`config.mk`:
```
export PLATFORM = asap7
export DESIGN_NAME = display_scan_driver
export DESIGN_NICKNAME = d
export VERILOG_FILES = /design/src/rtl/display_pkg.sv /design/src/rtl/bin2bcd_seq.sv /design/src/rtl/display_scan_driver.sv
export SDC_FILE = /design/constraint.sdc
export NUM_CORES = 1
export LEC_CHECK = 0
export BUFFER_PORTS_ARGS = -buffer_cell BUFx2_ASAP7_75t_R
export CORE_MARGIN = 1
export CORE_UTILIZATION = 55
export CORNER = BC
export CTS_BUF_LIST = BUFx8_ASAP7_75t_R BUFx16f_ASAP7_75t_R
export DETAILED_ROUTE_END_ITERATION = 10
export PLACE_DENSITY_LB_ADDON = 0.1
export SYNTH_ARGS = -nofsm -noshare
export SYNTH_HDL_FRONTEND = slang
export SYNTH_SLANG_ARGS = --single-unit
```
`constraint.sdc`:
```
# times in ps, capacitances in fF
create_clock -name clk -period 210 [get_ports clk]
set_input_delay 0 -clock clk [delete_from_list [all_inputs] [get_ports clk]]
set_output_delay 0 -clock clk [all_outputs]
set_load 2 [all_outputs]
```
`src/rtl/display_pkg.sv`:
```
// Shared display codes and message encodings for the scan driver and the segment decoder.
// Also holds the small helpers used by the BCD converter and the message loader.
package display_pkg;

  localparam logic [4:0] CODE_BLANK     = 5'd30;
  localparam logic [4:0] CODE_DP_OFFSET = 5'd11;
  localparam logic [4:0] CODE_F         = 5'd21;
  localparam logic [4:0] CODE_A         = 5'd22;
  localparam logic [4:0] CODE_I         = 5'd23;
  localparam logic [4:0] CODE_L         = 5'd24;
  localparam logic [4:0] CODE_N         = 5'd25;
  localparam logic [4:0] CODE_U         = 5'd26;
  localparam logic [4:0] CODE_E         = 5'd27;
  localparam logic [4:0] CODE_D         = 5'd28;

  localparam int BIN_WIDTH = 14;

  typedef enum logic [1:0] {
    MSG_NUM   = 2'd0,
    MSG_FAIL  = 2'd1,
    MSG_END   = 2'd2,
    MSG_BLANK = 2'd3
  } msg_sel_t;

  typedef enum logic [1:0] {
    ST_IDLE   = 2'd0,
    ST_SHIFT  = 2'd1,
    ST_COMMIT = 2'd2
  } conv_state_t;

  // Four digit codes packed as {digit3, digit2, digit1, digit0}.
  function automatic logic [19:0] msg_digits(input msg_sel_t sel);
    case (sel)
      MSG_FAIL: return {CODE_F, CODE_A, CODE_I, CODE_L};
      MSG_END:  return {CODE_BLANK, CODE_E, CODE_N, CODE_D};
      default:  return {4{CODE_BLANK}};
    endcase
  endfunction

  // Add 3 to every BCD nibble that is 5 or more, ahead of the next left shift.
  function automatic logic [15:0] bcd_adjust(input logic [15:0] bcd);
    logic [15:0] r;
    r = bcd;
    for (int i = 0; i < 4; i++) begin
      if (bcd[i*4 +: 4] >= 4'd5) r[i*4 +: 4] = bcd[i*4 +: 4] + 4'd3;
    end
    return r;
  endfunction

endpackage

```
`src/rtl/bin2bcd_seq.sv`:
```
// Sequential shift-add-3 binary to BCD converter, one input bit per clock.
// state  | meaning
// IDLE   | waiting for start, result registers hold last conversion
// SHIFT  | 14 adjust-and-shift iterations, counted by bit_cnt
// COMMIT | result valid, done high for one cycle
module bin2bcd_seq
  import display_pkg::*;
(
  input  logic                 clk,
  input  logic                 rst_n,
  input  logic                 start,
  input  logic [BIN_WIDTH-1:0] bin,
  output logic                 busy,
  output logic                 done,
  output logic [3:0]           thousands,
  output logic [3:0]           hundreds,
  output logic [3:0]           tens,
  output logic [3:0]           units
);

  conv_state_t          state;
  logic [3:0]           bit_cnt;
  logic [BIN_WIDTH-1:0] shreg;
  logic [15:0]          bcd;

  always_ff @(posedge clk or negedge rst_n) begin
    if (!rst_n) begin
      state   <= ST_IDLE;
      busy    <= 1'b0;
      done    <= 1'b0;
      bit_cnt <= 4'd0;
      shreg   <= '0;
      bcd     <= '0;
    end else begin
      case (state)
        ST_IDLE: begin
          done <= 1'b0;
          if (start) begin
            shreg   <= bin;
            bcd     <= '0;
            bit_cnt <= 4'd0;
            busy    <= 1'b1;
            state   <= ST_SHIFT;
          end
        end
        ST_SHIFT: begin
          {bcd, shreg} <= {bcd_adjust(bcd), shreg} << 1;
          bit_cnt      <= bit_cnt + 4'd1;
          if (bit_cnt == 4'(BIN_WIDTH - 1)) begin
            done  <= 1'b1;
            state <= ST_COMMIT;
          end
        end
        ST_COMMIT: begin
          busy    <= 1'b0;
          done    <= 1'b0;
          bit_cnt <= 4'd0;
          state   <= ST_IDLE;
        end
        default: begin
          busy  <= 1'b0;
          done  <= 1'b0;
          state <= ST_IDLE;
        end
      endcase
    end
  end

  assign thousands = bcd[15:12];
  assign hundreds  = bcd[11:8];
  assign tens      = bcd[7:4];
  assign units     = bcd[3:0];

endmodule

```
`src/rtl/display_scan_driver.sv`:
```
// Four-digit multiplexed display driver: loads a clamped number or a fixed message
// into digit registers and scans them out one digit per refresh period.
module display_scan_driver
  import display_pkg::*;
#(
  parameter int REFRESH_DIV = 100000,
  parameter int MAX_VAL     = 9999
) (
  input  logic                 clk,
  input  logic                 rst_n,
  input  logic                 load,
  input  logic [BIN_WIDTH-1:0] value,
  input  logic [1:0]           msg_sel,
  output logic [4:0]           code,
  output logic [3:0]           an,
  output logic                 busy
);

  localparam int                   CW        = $clog2(REFRESH_DIV + 1);
  localparam logic [BIN_WIDTH-1:0] MAX_CLAMP = BIN_WIDTH'(MAX_VAL);

  msg_sel_t             msg;
  logic                 load_ok;
  logic                 conv_start;
  logic [BIN_WIDTH-1:0] value_clamped;
  logic                 conv_done;
  logic [3:0]           bcd_th, bcd_hu, bcd_te, bcd_un;
  logic [19:0]          msg_codes;
  logic [4:0]           digit_q [4];

  assign msg           = msg_sel_t'(msg_sel);
  assign load_ok       = load && !busy;
  assign conv_start    = load_ok && (msg == MSG_NUM);
  assign value_clamped = (value > MAX_CLAMP) ? MAX_CLAMP : value;
  assign msg_codes     = msg_digits(msg);

  bin2bcd_seq u_bin2bcd (
    .clk       (clk),
    .rst_n     (rst_n),
    .start     (conv_start),
    .bin       (value_clamped),
    .busy      (busy),
    .done      (conv_done),
    .thousands (bcd_th),
    .hundreds  (bcd_hu),
    .tens      (bcd_te),
    .units     (bcd_un)
  );

  // Digits change only on a message load or at commit, so partial results never show.
  always_ff @(posedge clk or negedge rst_n) begin
    if (!rst_n) begin
      for (int i = 0; i < 4; i++) digit_q[i] <= CODE_BLANK;
    end else if (load_ok && (msg != MSG_NUM)) begin
      digit_q[3] <= msg_codes[19:15];
      digit_q[2] <= msg_codes[14:10];
      digit_q[1] <= msg_codes[9:5];
      digit_q[0] <= msg_codes[4:0];
    end else if (conv_done) begin
      digit_q[3] <= {1'b0, bcd_th} + CODE_DP_OFFSET;
      digit_q[2] <= {1'b0, bcd_hu};
      digit_q[1] <= {1'b0, bcd_te};
      digit_q[0] <= {1'b0, bcd_un};
    end
  end

  logic [CW-1:0] refresh_cnt;
  logic [1:0]    scan_idx;
  logic [1:0]    next_idx;
  logic          scan_on;
  logic          next_on;
  logic          wrap;

  assign wrap     = (refresh_cnt == CW'(REFRESH_DIV - 1));
  assign next_idx = (wrap && scan_on) ? scan_idx + 2'd1 : scan_idx;
  // The first wrap after reset only enables the anodes, starting at index 0.
  assign next_on  = scan_on || wrap;

  always_ff @(posedge clk or negedge rst_n) begin
    if (!rst_n) begin
      refresh_cnt <= '0;
      scan_idx    <= 2'd0;
      scan_on     <= 1'b0;
      an          <= 4'b1111;
      code        <= CODE_BLANK;
    end else begin
      refresh_cnt <= wrap ? '0 : refresh_cnt + CW'(1);
      scan_idx    <= next_idx;
      scan_on     <= next_on;
      an          <= next_on ? ~(4'b0001 << next_idx) : 4'b1111;
      code        <= next_on ? digit_q[next_idx] : CODE_BLANK;
    end
  end

endmodule

```
==> impl_results.html, run 1 <==
<table>
<tr><th>Metric</th><th>Value</th></tr>
<tr><th colspan="2">Run status</th></tr>
<tr><td>Outcome</td><td>finished, violations left</td></tr>
<tr><td>Failing checks</td><td>negative setup slack</td></tr>
<tr><th colspan="2">Pwr</th></tr>
<tr><td>Part of the total power dissipated in the clock network</td><td>18.1%</td></tr>
<tr><td>Power density over the cells</td><td>29500 mW/mm2</td></tr>
<tr><td>Leakage Power</td><td>41.77 nW</td></tr>
<tr><td>Total power</td><td>0.002388 W</td></tr>
<tr><td>Logic gate share of total power</td><td>41.1%</td></tr>
<tr><td>Proportion of power drawn by flip-flops and latches</td><td>40.7%</td></tr>
<tr><td>Switching part of the total power</td><td>37.33%</td></tr>
<tr><td>Worst IR Drop VDD</td><td>9.707 mV</td></tr>
<tr><td>Net switching power of the design</td><td>0.0008914 W</td></tr>
<tr><td>Total internal power</td><td>0.001496 W</td></tr>
<tr><th colspan="2">Layout</th></tr>
<tr><td>Total non-filler cell area in the finished layout</td><td>80.95 um2</td></tr>
<tr><td>Total of fill cells in the finished design</td><td>613</td></tr>
<tr><td>Most frequent cells in the layout</td><td>DFFASRHQNx1_ASAP7_75t_R, TIEHIx1_ASAP7_75t_R, INVx1_ASAP7_75t_R</td></tr>
<tr><td>Fraction of final layout cells with drive strength greater than 1</td><td>33.65%</td></tr>
<tr><td>Net total in the final layout</td><td>642</td></tr>
<tr><td>Inserted Diodes</td><td>0</td></tr>
<tr><td>Growth of design area from synthesis to finish</td><td>21.75%</td></tr>
<tr><th colspan="2">Global route</th></tr>
<tr><td>Wire length of the first global-routing pass</td><td>2.019 mm</td></tr>
<tr><td>Maximum number of pins on one net before global-route repair</td><td>32</td></tr>
<tr><td>Final global-route overflow total</td><td>0</td></tr>
<tr><td>Overall routing resource usage</td><td>9.239%</td></tr>
<tr><td>Via count of the first global-routing pass</td><td>4421</td></tr>
<tr><th colspan="2">Timing</th></tr>
<tr><td>Setup violation total in the final timing report</td><td>11</td></tr>
<tr><td>Period utilisation layout</td><td>103.7%</td></tr>
<tr><td>Final Max Slew Viols</td><td>0</td></tr>
<tr><td>Worst setup skew after layout</td><td>2.515 ps</td></tr>
<tr><td>Max-slew headroom at the worst pin</td><td>78.95%</td></tr>
<tr><td>Slew at the pin with the worst max-slew slack</td><td>67.37 ps</td></tr>
<tr><td>Final hold violation count</td><td>0</td></tr>
<tr><td>Final Worst Setup Slack</td><td>-7.717 ps</td></tr>
<tr><td>Fmax</td><td>4593 MHz</td></tr>
<tr><td>Fin crit period</td><td>217.7 ps</td></tr>
<tr><td>RSZ-0062 raised after global routing</td><td>true</td></tr>
<tr><th colspan="2">Critical path</th></tr>
<tr><td>Kind of end point of the critical path</td><td>flop</td></tr>
<tr><td>Worst Setup Path Type</td><td>flop to flop</td></tr>
<tr><td>Required time of the critical path</td><td>239 ps</td></tr>
<tr><td>Data arrival time of the critical path</td><td>247 ps</td></tr>
<tr><td>Crit path max fanout</td><td>4</td></tr>
<tr><td>Startpoint class of the critical path</td><td>flop</td></tr>
<tr><th colspan="2">Flow run</th></tr>
<tr><td>Max-cap check violation count</td><td>0</td></tr>
<tr><th colspan="2">Detailed routing</th></tr>
<tr><td>DR iter-0 viols</td><td>96</td></tr>
<tr><td>Routed vias</td><td>4719</td></tr>
<tr><td>Sum of routed wire length over all layers</td><td>1.211 mm</td></tr>
<tr><td>Via-to-Cell Ratio</td><td>6.675</td></tr>
<tr><td>DRC violations left</td><td>0</td></tr>
<tr><td>Routed WL per cell</td><td>1.713 um</td></tr>
<tr><td>First-pass iteration count of the detailed router</td><td>3</td></tr>
<tr><td>Detail Route Antenna Nets</td><td>0</td></tr>
<tr><th colspan="2">Placement</th></tr>
<tr><td>PortBufs</td><td>28</td></tr>
<tr><td>Dpl hpwl</td><td>878.6 um</td></tr>
<tr><td>Placed standard-cell area</td><td>76.25 um2</td></tr>
<tr><td>Placer Congestion</td><td>0.5490</td></tr>
<tr><th colspan="2">Logic synthesis</th></tr>
<tr><td>Most used flip-flop cell after synthesis</td><td>DFFASRHQNx1_ASAP7_75t_R</td></tr>
<tr><td>Fraction of registers with async set/reset</td><td>100.0%</td></tr>
<tr><td>Cells after Synth</td><td>451</td></tr>
<tr><td>Post-synthesis instance area</td><td>66.49 um2</td></tr>
<tr><td>Syn_area_per_cell</td><td>0.1474 um2</td></tr>
<tr><td>Unique masters post-synth</td><td>34</td></tr>
<tr><td>Number of warnings reported in the yosys synthesis log</td><td>1</td></tr>
<tr><td>FF+latch count, synth</td><td>85</td></tr>
<tr><td>Sequential area share after synthesis</td><td>48.46%</td></tr>
<tr><th colspan="2">Floorplanning</th></tr>
<tr><td>Standard cell core area</td><td>118.4 um2</td></tr>
<tr><td>Chip Width</td><td>12.99 um</td></tr>
<tr><td>Ports</td><td>29</td></tr>
<tr><td>Num rows</td><td>40</td></tr>
<tr><td>Initial standard-cell utilization of the core</td><td>56.16%</td></tr>
<tr><td>Vert. Die Dim</td><td>12.99 um</td></tr>
<tr><td>Die footprint</td><td>168.8 um2</td></tr>
<tr><th colspan="2">Clocking</th></tr>
<tr><td>H-tree lvl count</td><td>3</td></tr>
<tr><td>CTS sink count</td><td>85</td></tr>
<tr><td>Root buffer selected by CTS</td><td>BUFx8_ASAP7_75t_R</td></tr>
<tr><td>Clock-pin slew reported for the worst setup and hold paths after clock tree synthesis</td><td>13 ps</td></tr>
<tr><td>TritonCTS buffer count</td><td>9</td></tr>
<tr><td>Clock tree from TritonCTS</td><td>done</td></tr>
<tr><td>Max Buffers Root-to-Sink</td><td>2</td></tr>
<tr><td>Clock latency on the worst-skew pair</td><td>41 ps</td></tr>
<tr><th colspan="2">Min path</th></tr>
<tr><td>Hold WC Path Type</td><td>input pin to flop</td></tr>
</table>
-- per-layer routing --
layer	track usage, %	vias to the layer above	wire, um
M5	2.743	0	23
M6	0	0	0
M7	0	-	0
M4	2.010	20	93
M2	20.39	2644	443
M3	19.97	237	650
M1	-	1818	-
-- per-stage QoR --
| step | setup slack [ps] | TNS, ps | instances | hold slack (ps) | util [%] |
|---|---|---|---|---|---|
| floorplan | -23.13 | -114.3 | 535 | -25.79 | - |
| CTS | -7.429 | -17.31 | 706 | 0.004795 | 68.25 |
| finish | -7.717 | -30.42 | 707 | 2.062 | 68.37 |
| global route | -11.43 | -87.10 | 707 | 1.461 | 68.37 |
| detailed placement | -9.531 | -52.73 | 657 | 11.25 | 64.41 |
| global placement | -5.286 | -18.74 | 657 | 11.38 | 64.41 |
-- cells by family (layout without fill, tap and decap cells) --
logic type | after synthesis | count (layout) | synth area share, %
AO/OA/AOI/OAI | 138 | 138 | 23.93
AND/OR/NAND/NOR | 116 | 116 | 16.36
XOR/XNOR | 17 | 17 | 4.101
other | 1 | 85 | 0.06579
buffers and inverters | 94 | 186 | 7.083
flip-flops | 85 | 85 | 48.46
-- cell usage after synthesis (2+ instances only) --
master,n,area (um2)
OA211x2_ASAP7_75t_R,8,0.9331
INVx1_ASAP7_75t_R,73,3.193
AOI21x1_ASAP7_75t_R,5,0.5832
AO221x1_ASAP7_75t_R,15,2.187
XNOR2x2_ASAP7_75t_R,14,2.245
OR5x1_ASAP7_75t_R,2,0.2333
OR2x2_ASAP7_75t_R,4,0.3499
AO32x1_ASAP7_75t_R,15,1.750
AO21x1_ASAP7_75t_R,39,3.412
OR4x1_ASAP7_75t_R,7,0.7144
AND3x1_ASAP7_75t_R,16,1.400
OR3x1_ASAP7_75t_R,12,1.050
XOR2x2_ASAP7_75t_R,3,0.4811
AND4x1_ASAP7_75t_R,4,0.4082
NAND2x1_ASAP7_75t_R,22,1.925
OAI22x1_ASAP7_75t_R,4,0.5832
BUFx2_ASAP7_75t_R,20,1.458
NOR2x1_ASAP7_75t_R,11,0.9623
OR3x4_ASAP7_75t_R,3,0.3937
AOI221x1_ASAP7_75t_R,7,1.429
AND2x2_ASAP7_75t_R,30,2.624
OA21x2_ASAP7_75t_R,28,2.858
OR4x2_ASAP7_75t_R,2,0.2333
DFFASRHQNx1_ASAP7_75t_R,85,32.22
OAI21x1_ASAP7_75t_R,13,1.516
-- what timing repair did --
item	4_1_cts	5_1_grt
gates resized for setup	1	1
hold buffers	33	0
endpoints found under the setup margin	12	13
setup buffers	1	1
hold endpoints to repair	40	0
pin swaps	5	3
-- worst max-delay path: stages (launching register included) --
cell	delay, ps
DFFASRHQNx1_ASAP7_75t_R	43
OR5x2_ASAP7_75t_R	46
OR4x2_ASAP7_75t_R	34
OR4x1_ASAP7_75t_R	26
OR2x2_ASAP7_75t_R	21
XNOR2x2_ASAP7_75t_R	21
AND2x2_ASAP7_75t_R	14
-- worst paths after layout --
kind                                       endpoint                start  slack, ps  depth (start not counted)
worst max-delay path                refresh_cnt[15]       refresh_cnt[4]         -8                          6
worst min-delay path                     digit_q[5]           msg_sel[0]          2                          4
worst max register to register      refresh_cnt[15]       refresh_cnt[4]         -8                          6
worst min register to register  u_bin2bcd.shreg[12]  u_bin2bcd.shreg[12]         39                          1
max in group asynchronous                   code[2]                rst_n        154                          5
min in group asynchronous           refresh_cnt[15]                rst_n          9                          5
-- power groups by stage --
stage               registers (W)  clock network [W]  logic [W]
finish                   0.000972           0.000433   0.000982
global route             0.000986           0.000456    0.00103
global placement         0.000979                  0   0.000947
CTS                      0.000973           0.000437   0.000979
floorplan                0.000942                  0   0.000855
detailed placement       0.000982                  0   0.000959
-- registers in the layout, indices dropped and copies added (netlist names) --
register and count:
u_bin2bcd.bcd 16, u_bin2bcd.busy 1, scan_idx 2, u_bin2bcd.bit_cnt 4
u_bin2bcd.state 2, scan_on 1, refresh_cnt 17, an 4
u_bin2bcd.done 1, u_bin2bcd.shreg 14, code 5, digit_q 18
-- final cells by class --
type | instances | area, um2 | share of cell area [%]
flip-flops and latches | 85 | 32.22 | 39.81
multi-input cells | 271 | 29.60 | 36.56
repair buffers | 97 | 7.771 | 9.600
tie cells | 85 | 3.718 | 4.593
inverters | 74 | 3.266 | 4.035
well taps | 80 | 2.333 | 2.882
clock buffers | 9 | 1.575 | 1.945
clock inverters | 6 | 0.4666 | 0.5764
Note: power is estimated with default switching activity, not from simulation.
==> inputs of run 2 (changes only) <==
--- a/config.mk
+++ b/config.mk
@@ -11,7 +11,7 @@
 export CORNER = BC
 export CTS_BUF_LIST = BUFx8_ASAP7_75t_R BUFx16f_ASAP7_75t_R
 export DETAILED_ROUTE_END_ITERATION = 10
-export PLACE_DENSITY_LB_ADDON = 0.1
+export PLACE_DENSITY = 0.86
 export SYNTH_ARGS = -nofsm -noshare
 export SYNTH_HDL_FRONTEND = slang
 export SYNTH_SLANG_ARGS = --single-unit
==> impl_results.html, run 2 (same netlist as run 1, synthesis figures left out) <==
<table>
<tr><th>Metric</th><th>Value</th></tr>
<tr><th colspan="2">Floorplanning</th></tr>
<tr><td>Num rows</td><td>40</td></tr>
<tr><td>Standard cell core area</td><td>118.4 um2</td></tr>
<tr><td>Ports</td><td>29</td></tr>
<tr><td>Chip Width</td><td>12.99 um</td></tr>
<tr><td>Die footprint</td><td>168.8 um2</td></tr>
<tr><td>Vert. Die Dim</td><td>12.99 um</td></tr>
<tr><td>Initial standard-cell utilization of the core</td><td>56.16%</td></tr>
<tr><th colspan="2">Pwr</th></tr>
<tr><td>Logic gate share of total power</td><td>41.3%</td></tr>
<tr><td>Total internal power</td><td>0.001508 W</td></tr>
<tr><td>Worst IR Drop VDD</td><td>9.878 mV</td></tr>
<tr><td>Leakage Power</td><td>42.57 nW</td></tr>
<tr><td>Power density over the cells</td><td>29410 mW/mm2</td></tr>
<tr><td>Switching part of the total power</td><td>36.85%</td></tr>
<tr><td>Proportion of power drawn by flip-flops and latches</td><td>40.8%</td></tr>
<tr><td>Net switching power of the design</td><td>0.0008804 W</td></tr>
<tr><td>Part of the total power dissipated in the clock network</td><td>17.8%</td></tr>
<tr><th colspan="2">Layout</th></tr>
<tr><td>Total of fill cells in the finished design</td><td>561</td></tr>
<tr><td>Largest Register</td><td>digit_q</td></tr>
<tr><td>Number of flip-flops in the largest register</td><td>18</td></tr>
<tr><td>Most frequent cells in the layout</td><td>DFFASRHQNx1_ASAP7_75t_R, TIEHIx1_ASAP7_75t_R, INVx1_ASAP7_75t_R</td></tr>
<tr><td>Inserted Diodes</td><td>0</td></tr>
<tr><td>Final core occ</td><td>68.61%</td></tr>
<tr><td>Net total in the final layout</td><td>646</td></tr>
<tr><td>Fraction of final layout cells with drive strength greater than 1</td><td>33.49%</td></tr>
<tr><td>Largest registers ranked by flip-flop count</td><td>digit_q x18, refresh_cnt x17, u_bin2bcd.bcd x16</td></tr>
<tr><td>Growth of design area from synthesis to finish</td><td>22.17%</td></tr>
<tr><th colspan="2">Clocking</th></tr>
<tr><td>Max Buffers Root-to-Sink</td><td>2</td></tr>
<tr><td>H-tree lvl count</td><td>3</td></tr>
<tr><td>Clock latency on the worst-skew pair</td><td>41 ps</td></tr>
<tr><td>Clock tree from TritonCTS</td><td>done</td></tr>
<tr><td>Root buffer selected by CTS</td><td>BUFx8_ASAP7_75t_R</td></tr>
<tr><td>TritonCTS buffer count</td><td>9</td></tr>
<tr><td>Clock-pin slew reported for the worst setup and hold paths after clock tree synthesis</td><td>12 ps</td></tr>
<tr><td>CTS sink count</td><td>85</td></tr>
<tr><th colspan="2">Detailed routing</th></tr>
<tr><td>DRC violations left</td><td>0</td></tr>
<tr><td>Detail Route Antenna Nets</td><td>0</td></tr>
<tr><td>First-pass iteration count of the detailed router</td><td>6</td></tr>
<tr><td>Sum of routed wire length over all layers</td><td>1.274 mm</td></tr>
<tr><td>Routed vias</td><td>4804</td></tr>
<tr><td>Routed WL per cell</td><td>1.794 um</td></tr>
<tr><td>DR iter-0 viols</td><td>104</td></tr>
<tr><td>Via-to-Cell Ratio</td><td>6.766</td></tr>
<tr><th colspan="2">Critical path</th></tr>
<tr><td>Worst-case register-to-register setup slack</td><td>-11 ps</td></tr>
<tr><td>Worst Setup Path Type</td><td>flop to flop</td></tr>
<tr><td>Startpoint class of the critical path</td><td>flop</td></tr>
<tr><td>Kind of end point of the critical path</td><td>flop</td></tr>
<tr><td>Required time of the critical path</td><td>238 ps</td></tr>
<tr><td>Cell count of the worst reg-to-reg path</td><td>6</td></tr>
<tr><td>Startpoint of the most critical register-to-register path</td><td>refresh_cnt[0]</td></tr>
<tr><td>Data arrival time of the critical path</td><td>249 ps</td></tr>
<tr><td>Crit path max fanout</td><td>5</td></tr>
<tr><td>Crit Reg-Reg Endpoint</td><td>refresh_cnt[15]</td></tr>
<tr><td>Delay contributed by the slowest stage of the critical path</td><td>47 ps</td></tr>
<tr><td>List of cells traversed by the critical path</td><td>OR5x2 &gt; OR4x2 &gt; OR4x1 &gt; OR2x2 &gt; XNOR2x2 &gt; AND2x2</td></tr>
<tr><td>CP endpoint</td><td>refresh_cnt[15]</td></tr>
<tr><td>Start point of the critical path</td><td>refresh_cnt[0]</td></tr>
<tr><td>Slowest cell on the critical path</td><td>OR5x2_ASAP7_75t_R</td></tr>
<tr><th colspan="2">Timing</th></tr>
<tr><td>Period utilisation layout</td><td>105.3%</td></tr>
<tr><td>Setup violation total in the final timing report</td><td>13</td></tr>
<tr><td>Fin crit period</td><td>221.1 ps</td></tr>
<tr><td>Max-slew headroom at the worst pin</td><td>66.31%</td></tr>
<tr><td>Final Max Slew Viols</td><td>0</td></tr>
<tr><td>Post-route setup TNS</td><td>-84.32 ps</td></tr>
<tr><td>Worst setup skew after layout</td><td>2.322 ps</td></tr>
<tr><td>RSZ-0062 raised after global routing</td><td>true</td></tr>
<tr><td>Final Worst Setup Slack</td><td>-11.06 ps</td></tr>
<tr><td>Final hold violation count</td><td>0</td></tr>
<tr><td>Fmax</td><td>4524 MHz</td></tr>
<tr><td>Slew at the pin with the worst max-slew slack</td><td>107.8 ps</td></tr>
<tr><th colspan="2">Placement</th></tr>
<tr><td>PortBufs</td><td>28</td></tr>
<tr><td>Placer Congestion</td><td>0.5332</td></tr>
<tr><td>Worst setup slack before clock tree synthesis</td><td>-9.557 ps</td></tr>
<tr><td>Dpl hpwl</td><td>919.9 um</td></tr>
<tr><th colspan="2">Run status</th></tr>
<tr><td>Outcome</td><td>finished, violations left</td></tr>
<tr><td>Failing checks</td><td>negative setup slack</td></tr>
<tr><th colspan="2">Global route</th></tr>
<tr><td>Final global-route overflow total</td><td>0</td></tr>
<tr><td>Via count of the first global-routing pass</td><td>4555</td></tr>
<tr><td>Wire length of the first global-routing pass</td><td>2.089 mm</td></tr>
<tr><td>Maximum number of pins on one net before global-route repair</td><td>27</td></tr>
<tr><td>Overall routing resource usage</td><td>9.555%</td></tr>
<tr><th colspan="2">Flow run</th></tr>
<tr><td>Max-cap check violation count</td><td>0</td></tr>
<tr><th colspan="2">Min path</th></tr>
<tr><td>Hold WC Path Type</td><td>input pin to asynchronous set/reset pin</td></tr>
</table>
## run 2: routing by layer
layer  part of all wire, %  wire (um)  vias to the layer above  global-route usage, %
M2                      33        423                     2681                  19.96
M3                      56        712                      272                  21.52
M1                       -          -                     1825                      -
M6                       0          0                        0                      0
M4                     9.0        115                       26                  2.489
M7                       0          0                        -                      0
M5                     1.8         23                        0                  2.472
## run 2: what timing repair did
item,CTS,global route
pin swaps,3,4
hold endpoints to repair,52,1
hold buffers,31,1
setup endpoints to repair,14,14
setup buffers,1,5
resized for setup,0,1
## run 2: through the flow
stage	cells	hold slack, ps	cell area [um2]	total power (W)
3_5_place_dp	658	13.95	76.34	0.001945
6_report	710	0.06125	81.23	0.002389
5_1_grt	710	0.9777	81.23	0.002461
2_1_floorplan	535	-25.79	70.25	0.001798
3_3_place_gp	658	13.66	76.34	0.001915
4_1_cts	704	0.01093	80.66	0.002382
## run 2: worst max-delay path: cells and delay by family, from the launching register on
| kind | cells | cell delay [ps] |
|---|---|---|
| simple gates | 5 | 143 |
| flops | 1 | 43 |
| xor+xnor | 1 | 21 |
## run 2: how the worst min path moves through the flow
| stage | start | endpoint | slack [ps] | cells past startpoint |
|---|---|---|---|---|
| after floorplan | rst_n | an[0] | -26 | 0 |
| after global placement | msg_sel[0] | digit_q[10] | 14 | 2 |
| after detailed placement | msg_sel[0] | digit_q[10] | 14 | 2 |
| after CTS | value[1] | u_bin2bcd.shreg[1] | 0.01 | 4 |
| after global routing | rst_n | digit_q[19] | 1 | 2 |
| final | rst_n | an[1] | 0.06 | 2 |
## run 2: area by class of cell
cell class | instances | area, um2 | share of cell area [%]
clock inverter | 4 | 0.2187 | 0.2693
tie | 85 | 3.718 | 4.577
sequential | 85 | 32.22 | 39.67
multi-input combinational | 271 | 29.60 | 36.44
inverter | 74 | 3.251 | 4.003
timing repair buffer | 101 | 8.136 | 10.02
tap | 80 | 2.333 | 2.872
clock buffer | 10 | 1.750 | 2.154
## run 2: power by group through the flow
stage | clock network, W | logic (W) | registers (W)
after floorplan | 0 | 0.000855 | 0.000942
after global placement | 0 | 0.000936 | 0.000979
after detailed placement | 0 | 0.000959 | 0.000986
after CTS | 0.000427 | 0.000980 | 0.000974
after global routing | 0.000446 | 0.00103 | 0.000988
final | 0.000426 | 0.000988 | 0.000975
==> inputs of run 3 (changes only) <==
--- a/config.mk
+++ b/config.mk
@@ -11,6 +11,7 @@
 export CORNER = BC
 export CTS_BUF_LIST = BUFx8_ASAP7_75t_R BUFx16f_ASAP7_75t_R
 export DETAILED_ROUTE_END_ITERATION = 10
+export HOLD_SLACK_MARGIN = 8.0
 export PLACE_DENSITY = 0.86
 export SYNTH_ARGS = -nofsm -noshare
 export SYNTH_HDL_FRONTEND = slang
==> impl_results.html, run 3 (same netlist as run 1, synthesis figures left out) <==
<table>
<tr><th>Metric</th><th>Value</th></tr>
<tr><th colspan="2">Placement</th></tr>
<tr><td>Dpl hpwl</td><td>919.9 um</td></tr>
<tr><td>Placer Congestion</td><td>0.5332</td></tr>
<tr><td>PortBufs</td><td>28</td></tr>
<tr><td>Placed instance count</td><td>658</td></tr>
<tr><th colspan="2">Min path</th></tr>
<tr><td>Hold WC Path Type</td><td>input pin to flop</td></tr>
<tr><td>Hold path start</td><td>value[0]</td></tr>
<tr><th colspan="2">Timing</th></tr>
<tr><td>RSZ-0062 raised after global routing</td><td>true</td></tr>
<tr><td>Worst setup skew after layout</td><td>2.579 ps</td></tr>
<tr><td>Final Worst Setup Slack</td><td>-11.28 ps</td></tr>
<tr><td>Fin crit period</td><td>221.3 ps</td></tr>
<tr><td>Setup violation total in the final timing report</td><td>13</td></tr>
<tr><td>Slew at the pin with the worst max-slew slack</td><td>82.68 ps</td></tr>
<tr><td>Max-slew headroom at the worst pin</td><td>74.16%</td></tr>
<tr><td>Final hold violation count</td><td>0</td></tr>
<tr><td>Final Max Slew Viols</td><td>0</td></tr>
<tr><td>Fmax</td><td>4519 MHz</td></tr>
<tr><td>Post-route setup TNS</td><td>-84.39 ps</td></tr>
<tr><td>Period utilisation layout</td><td>105.4%</td></tr>
<tr><th colspan="2">Critical path</th></tr>
<tr><td>Data arrival time of the critical path</td><td>247 ps</td></tr>
<tr><td>Startpoint class of the critical path</td><td>flop</td></tr>
<tr><td>Kind of end point of the critical path</td><td>flop</td></tr>
<tr><td>Worst Setup Path Type</td><td>flop to flop</td></tr>
<tr><td>Required time of the critical path</td><td>236 ps</td></tr>
<tr><td>Startpoint of the most critical register-to-register path</td><td>refresh_cnt[2]</td></tr>
<tr><td>Start point of the critical path</td><td>refresh_cnt[2]</td></tr>
<tr><td>Crit path max fanout</td><td>5</td></tr>
<tr><th colspan="2">Floorplanning</th></tr>
<tr><td>Standard cell core area</td><td>118.4 um2</td></tr>
<tr><td>Die footprint</td><td>168.8 um2</td></tr>
<tr><td>Num rows</td><td>40</td></tr>
<tr><td>Chip Width</td><td>12.99 um</td></tr>
<tr><td>Ports</td><td>29</td></tr>
<tr><td>Initial standard-cell utilization of the core</td><td>56.16%</td></tr>
<tr><td>Vert. Die Dim</td><td>12.99 um</td></tr>
<tr><th colspan="2">Run status</th></tr>
<tr><td>Failing checks</td><td>negative setup slack</td></tr>
<tr><td>Outcome</td><td>finished, violations left</td></tr>
<tr><th colspan="2">Pwr</th></tr>
<tr><td>Leakage Power</td><td>43.25 nW</td></tr>
<tr><td>Part of the total power dissipated in the clock network</td><td>17.7%</td></tr>
<tr><td>Proportion of power drawn by flip-flops and latches</td><td>40.7%</td></tr>
<tr><td>Worst IR Drop VDD</td><td>10.17 mV</td></tr>
<tr><td>Power density over the cells</td><td>29180 mW/mm2</td></tr>
<tr><td>Switching part of the total power</td><td>36.84%</td></tr>
<tr><td>Net switching power of the design</td><td>0.0008840 W</td></tr>
<tr><td>Logic gate share of total power</td><td>41.6%</td></tr>
<tr><td>Total internal power</td><td>0.001516 W</td></tr>
<tr><th colspan="2">Clocking</th></tr>
<tr><td>TritonCTS buffer count</td><td>9</td></tr>
<tr><td>H-tree lvl count</td><td>3</td></tr>
<tr><td>Max Buffers Root-to-Sink</td><td>2</td></tr>
<tr><td>CTS sink count</td><td>85</td></tr>
<tr><td>Root buffer selected by CTS</td><td>BUFx8_ASAP7_75t_R</td></tr>
<tr><td>Clock latency on the worst-skew pair</td><td>41 ps</td></tr>
<tr><td>Clock-pin slew reported for the worst setup and hold paths after clock tree synthesis</td><td>13 ps</td></tr>
<tr><td>Clock tree from TritonCTS</td><td>done</td></tr>
<tr><th colspan="2">Layout</th></tr>
<tr><td>Most frequent cells in the layout</td><td>DFFASRHQNx1_ASAP7_75t_R, TIEHIx1_ASAP7_75t_R, INVx1_ASAP7_75t_R</td></tr>
<tr><td>Net total in the final layout</td><td>660</td></tr>
<tr><td>Fraction of final layout cells with drive strength greater than 1</td><td>34.94%</td></tr>
<tr><td>Largest registers ranked by flip-flop count</td><td>digit_q x18, refresh_cnt x17, u_bin2bcd.bcd x16</td></tr>
<tr><td>Largest Register</td><td>digit_q</td></tr>
<tr><td>Growth of design area from synthesis to finish</td><td>23.71%</td></tr>
<tr><td>Number of flip-flops in the largest register</td><td>18</td></tr>
<tr><td>Inserted Diodes</td><td>0</td></tr>
<tr><td>Filler-free cell count of the finished design</td><td>724</td></tr>
<tr><th colspan="2">Global route</th></tr>
<tr><td>Overall routing resource usage</td><td>9.917%</td></tr>
<tr><td>Via count of the first global-routing pass</td><td>4687</td></tr>
<tr><td>Wire length of the first global-routing pass</td><td>2.155 mm</td></tr>
<tr><td>Final global-route overflow total</td><td>0</td></tr>
<tr><td>Maximum number of pins on one net before global-route repair</td><td>24</td></tr>
<tr><th colspan="2">Detailed routing</th></tr>
<tr><td>DR iter-0 viols</td><td>108</td></tr>
<tr><td>DRC violations left</td><td>0</td></tr>
<tr><td>First-pass iteration count of the detailed router</td><td>4</td></tr>
<tr><td>Detail Route Antenna Nets</td><td>0</td></tr>
<tr><td>Routed vias</td><td>4853</td></tr>
<tr><td>Routed WL per cell</td><td>1.814 um</td></tr>
<tr><td>Sum of routed wire length over all layers</td><td>1.313 mm</td></tr>
<tr><td>Via-to-Cell Ratio</td><td>6.703</td></tr>
<tr><th colspan="2">Flow run</th></tr>
<tr><td>Max-cap check violation count</td><td>0</td></tr>
</table>
## run 3: worst max-delay path, stage by stage, from the launching register on
cell	delay (ps)
DFFASRHQNx1_ASAP7_75t_R	43
OR5x2_ASAP7_75t_R	46
OR4x2_ASAP7_75t_R	35
OR4x1_ASAP7_75t_R	27
OR2x2_ASAP7_75t_R	21
XNOR2x2_ASAP7_75t_R	21
AND2x2_ASAP7_75t_R	14
## run 3: routing by layer
layer / GRT usage, % / wire length, um / up-vias
M5: 2.447 / 21 / 0
M7: 0 / 0 / -
M4: 2.513 / 119 / 24
M6: 0 / 0 / 0
M2: 20.70 / 432 / 2708
M1: - / - / 1853
M3: 22.49 / 739 / 268
## run 3: layout make-up
cell class | instances | area [um2]
fill | 553 | 36.14
sequential | 85 | 32.22
multi-input combinational | 271 | 29.60
timing repair buffer | 115 | 9.156
tie | 85 | 3.718
inverter | 74 | 3.251
tap | 80 | 2.333
clock buffer | 10 | 1.750
clock inverter | 4 | 0.2187
## run 3: stage by stage
step	utilization, %	instance area, um2	total power (W)	worst slack (ps)	hold WS [ps]
after floorplan	-	70.25	0.001798	-23.13	-25.79
after global placement	64.48	76.34	0.001915	-5.295	13.66
after detailed placement	64.48	76.34	0.001945	-9.557	13.95
after CTS	69.05	81.75	0.002392	-10.61	8.953
after global routing	69.47	82.25	0.002473	-13.90	8.610
final	69.47	82.25	0.002400	-11.28	9.936
## run 3: path summary, 6_finish.rpt
kind                                       end  slack (ps)  cells after the start
hold reg to reg            u_bin2bcd.shreg[11]          40                      1
max in group asynchronous           digit_q[4]         143                      5
setup / recovery               refresh_cnt[15]         -11                      6
setup reg to reg               refresh_cnt[15]         -11                      6
min in group asynchronous     u_bin2bcd.bcd[9]          16                      5
hold / removal              u_bin2bcd.shreg[0]          10                      5
## run 3: what timing repair did
| action | CTS | global route |
|---|---|---|
| hold buffers | 46 | 0 |
| pin swaps | 3 | 4 |
| setup endpoints to repair | 14 | 14 |
| setup buffers | 1 | 5 |
| gates resized for setup | 0 | 1 |
| hold endpoints to repair | 59 | 0 |
## run 3: power by group through the flow
stage / sequential, W / clock [W] / combinational (W)
4_1_cts: 0.000974 / 0.000427 / 0.000990
3_3_place_gp: 0.000979 / 0 / 0.000936
6_report: 0.000976 / 0.000425 / 0.000999
2_1_floorplan: 0.000942 / 0 / 0.000855
3_5_place_dp: 0.000986 / 0 / 0.000959
5_1_grt: 0.000987 / 0.000447 / 0.00104
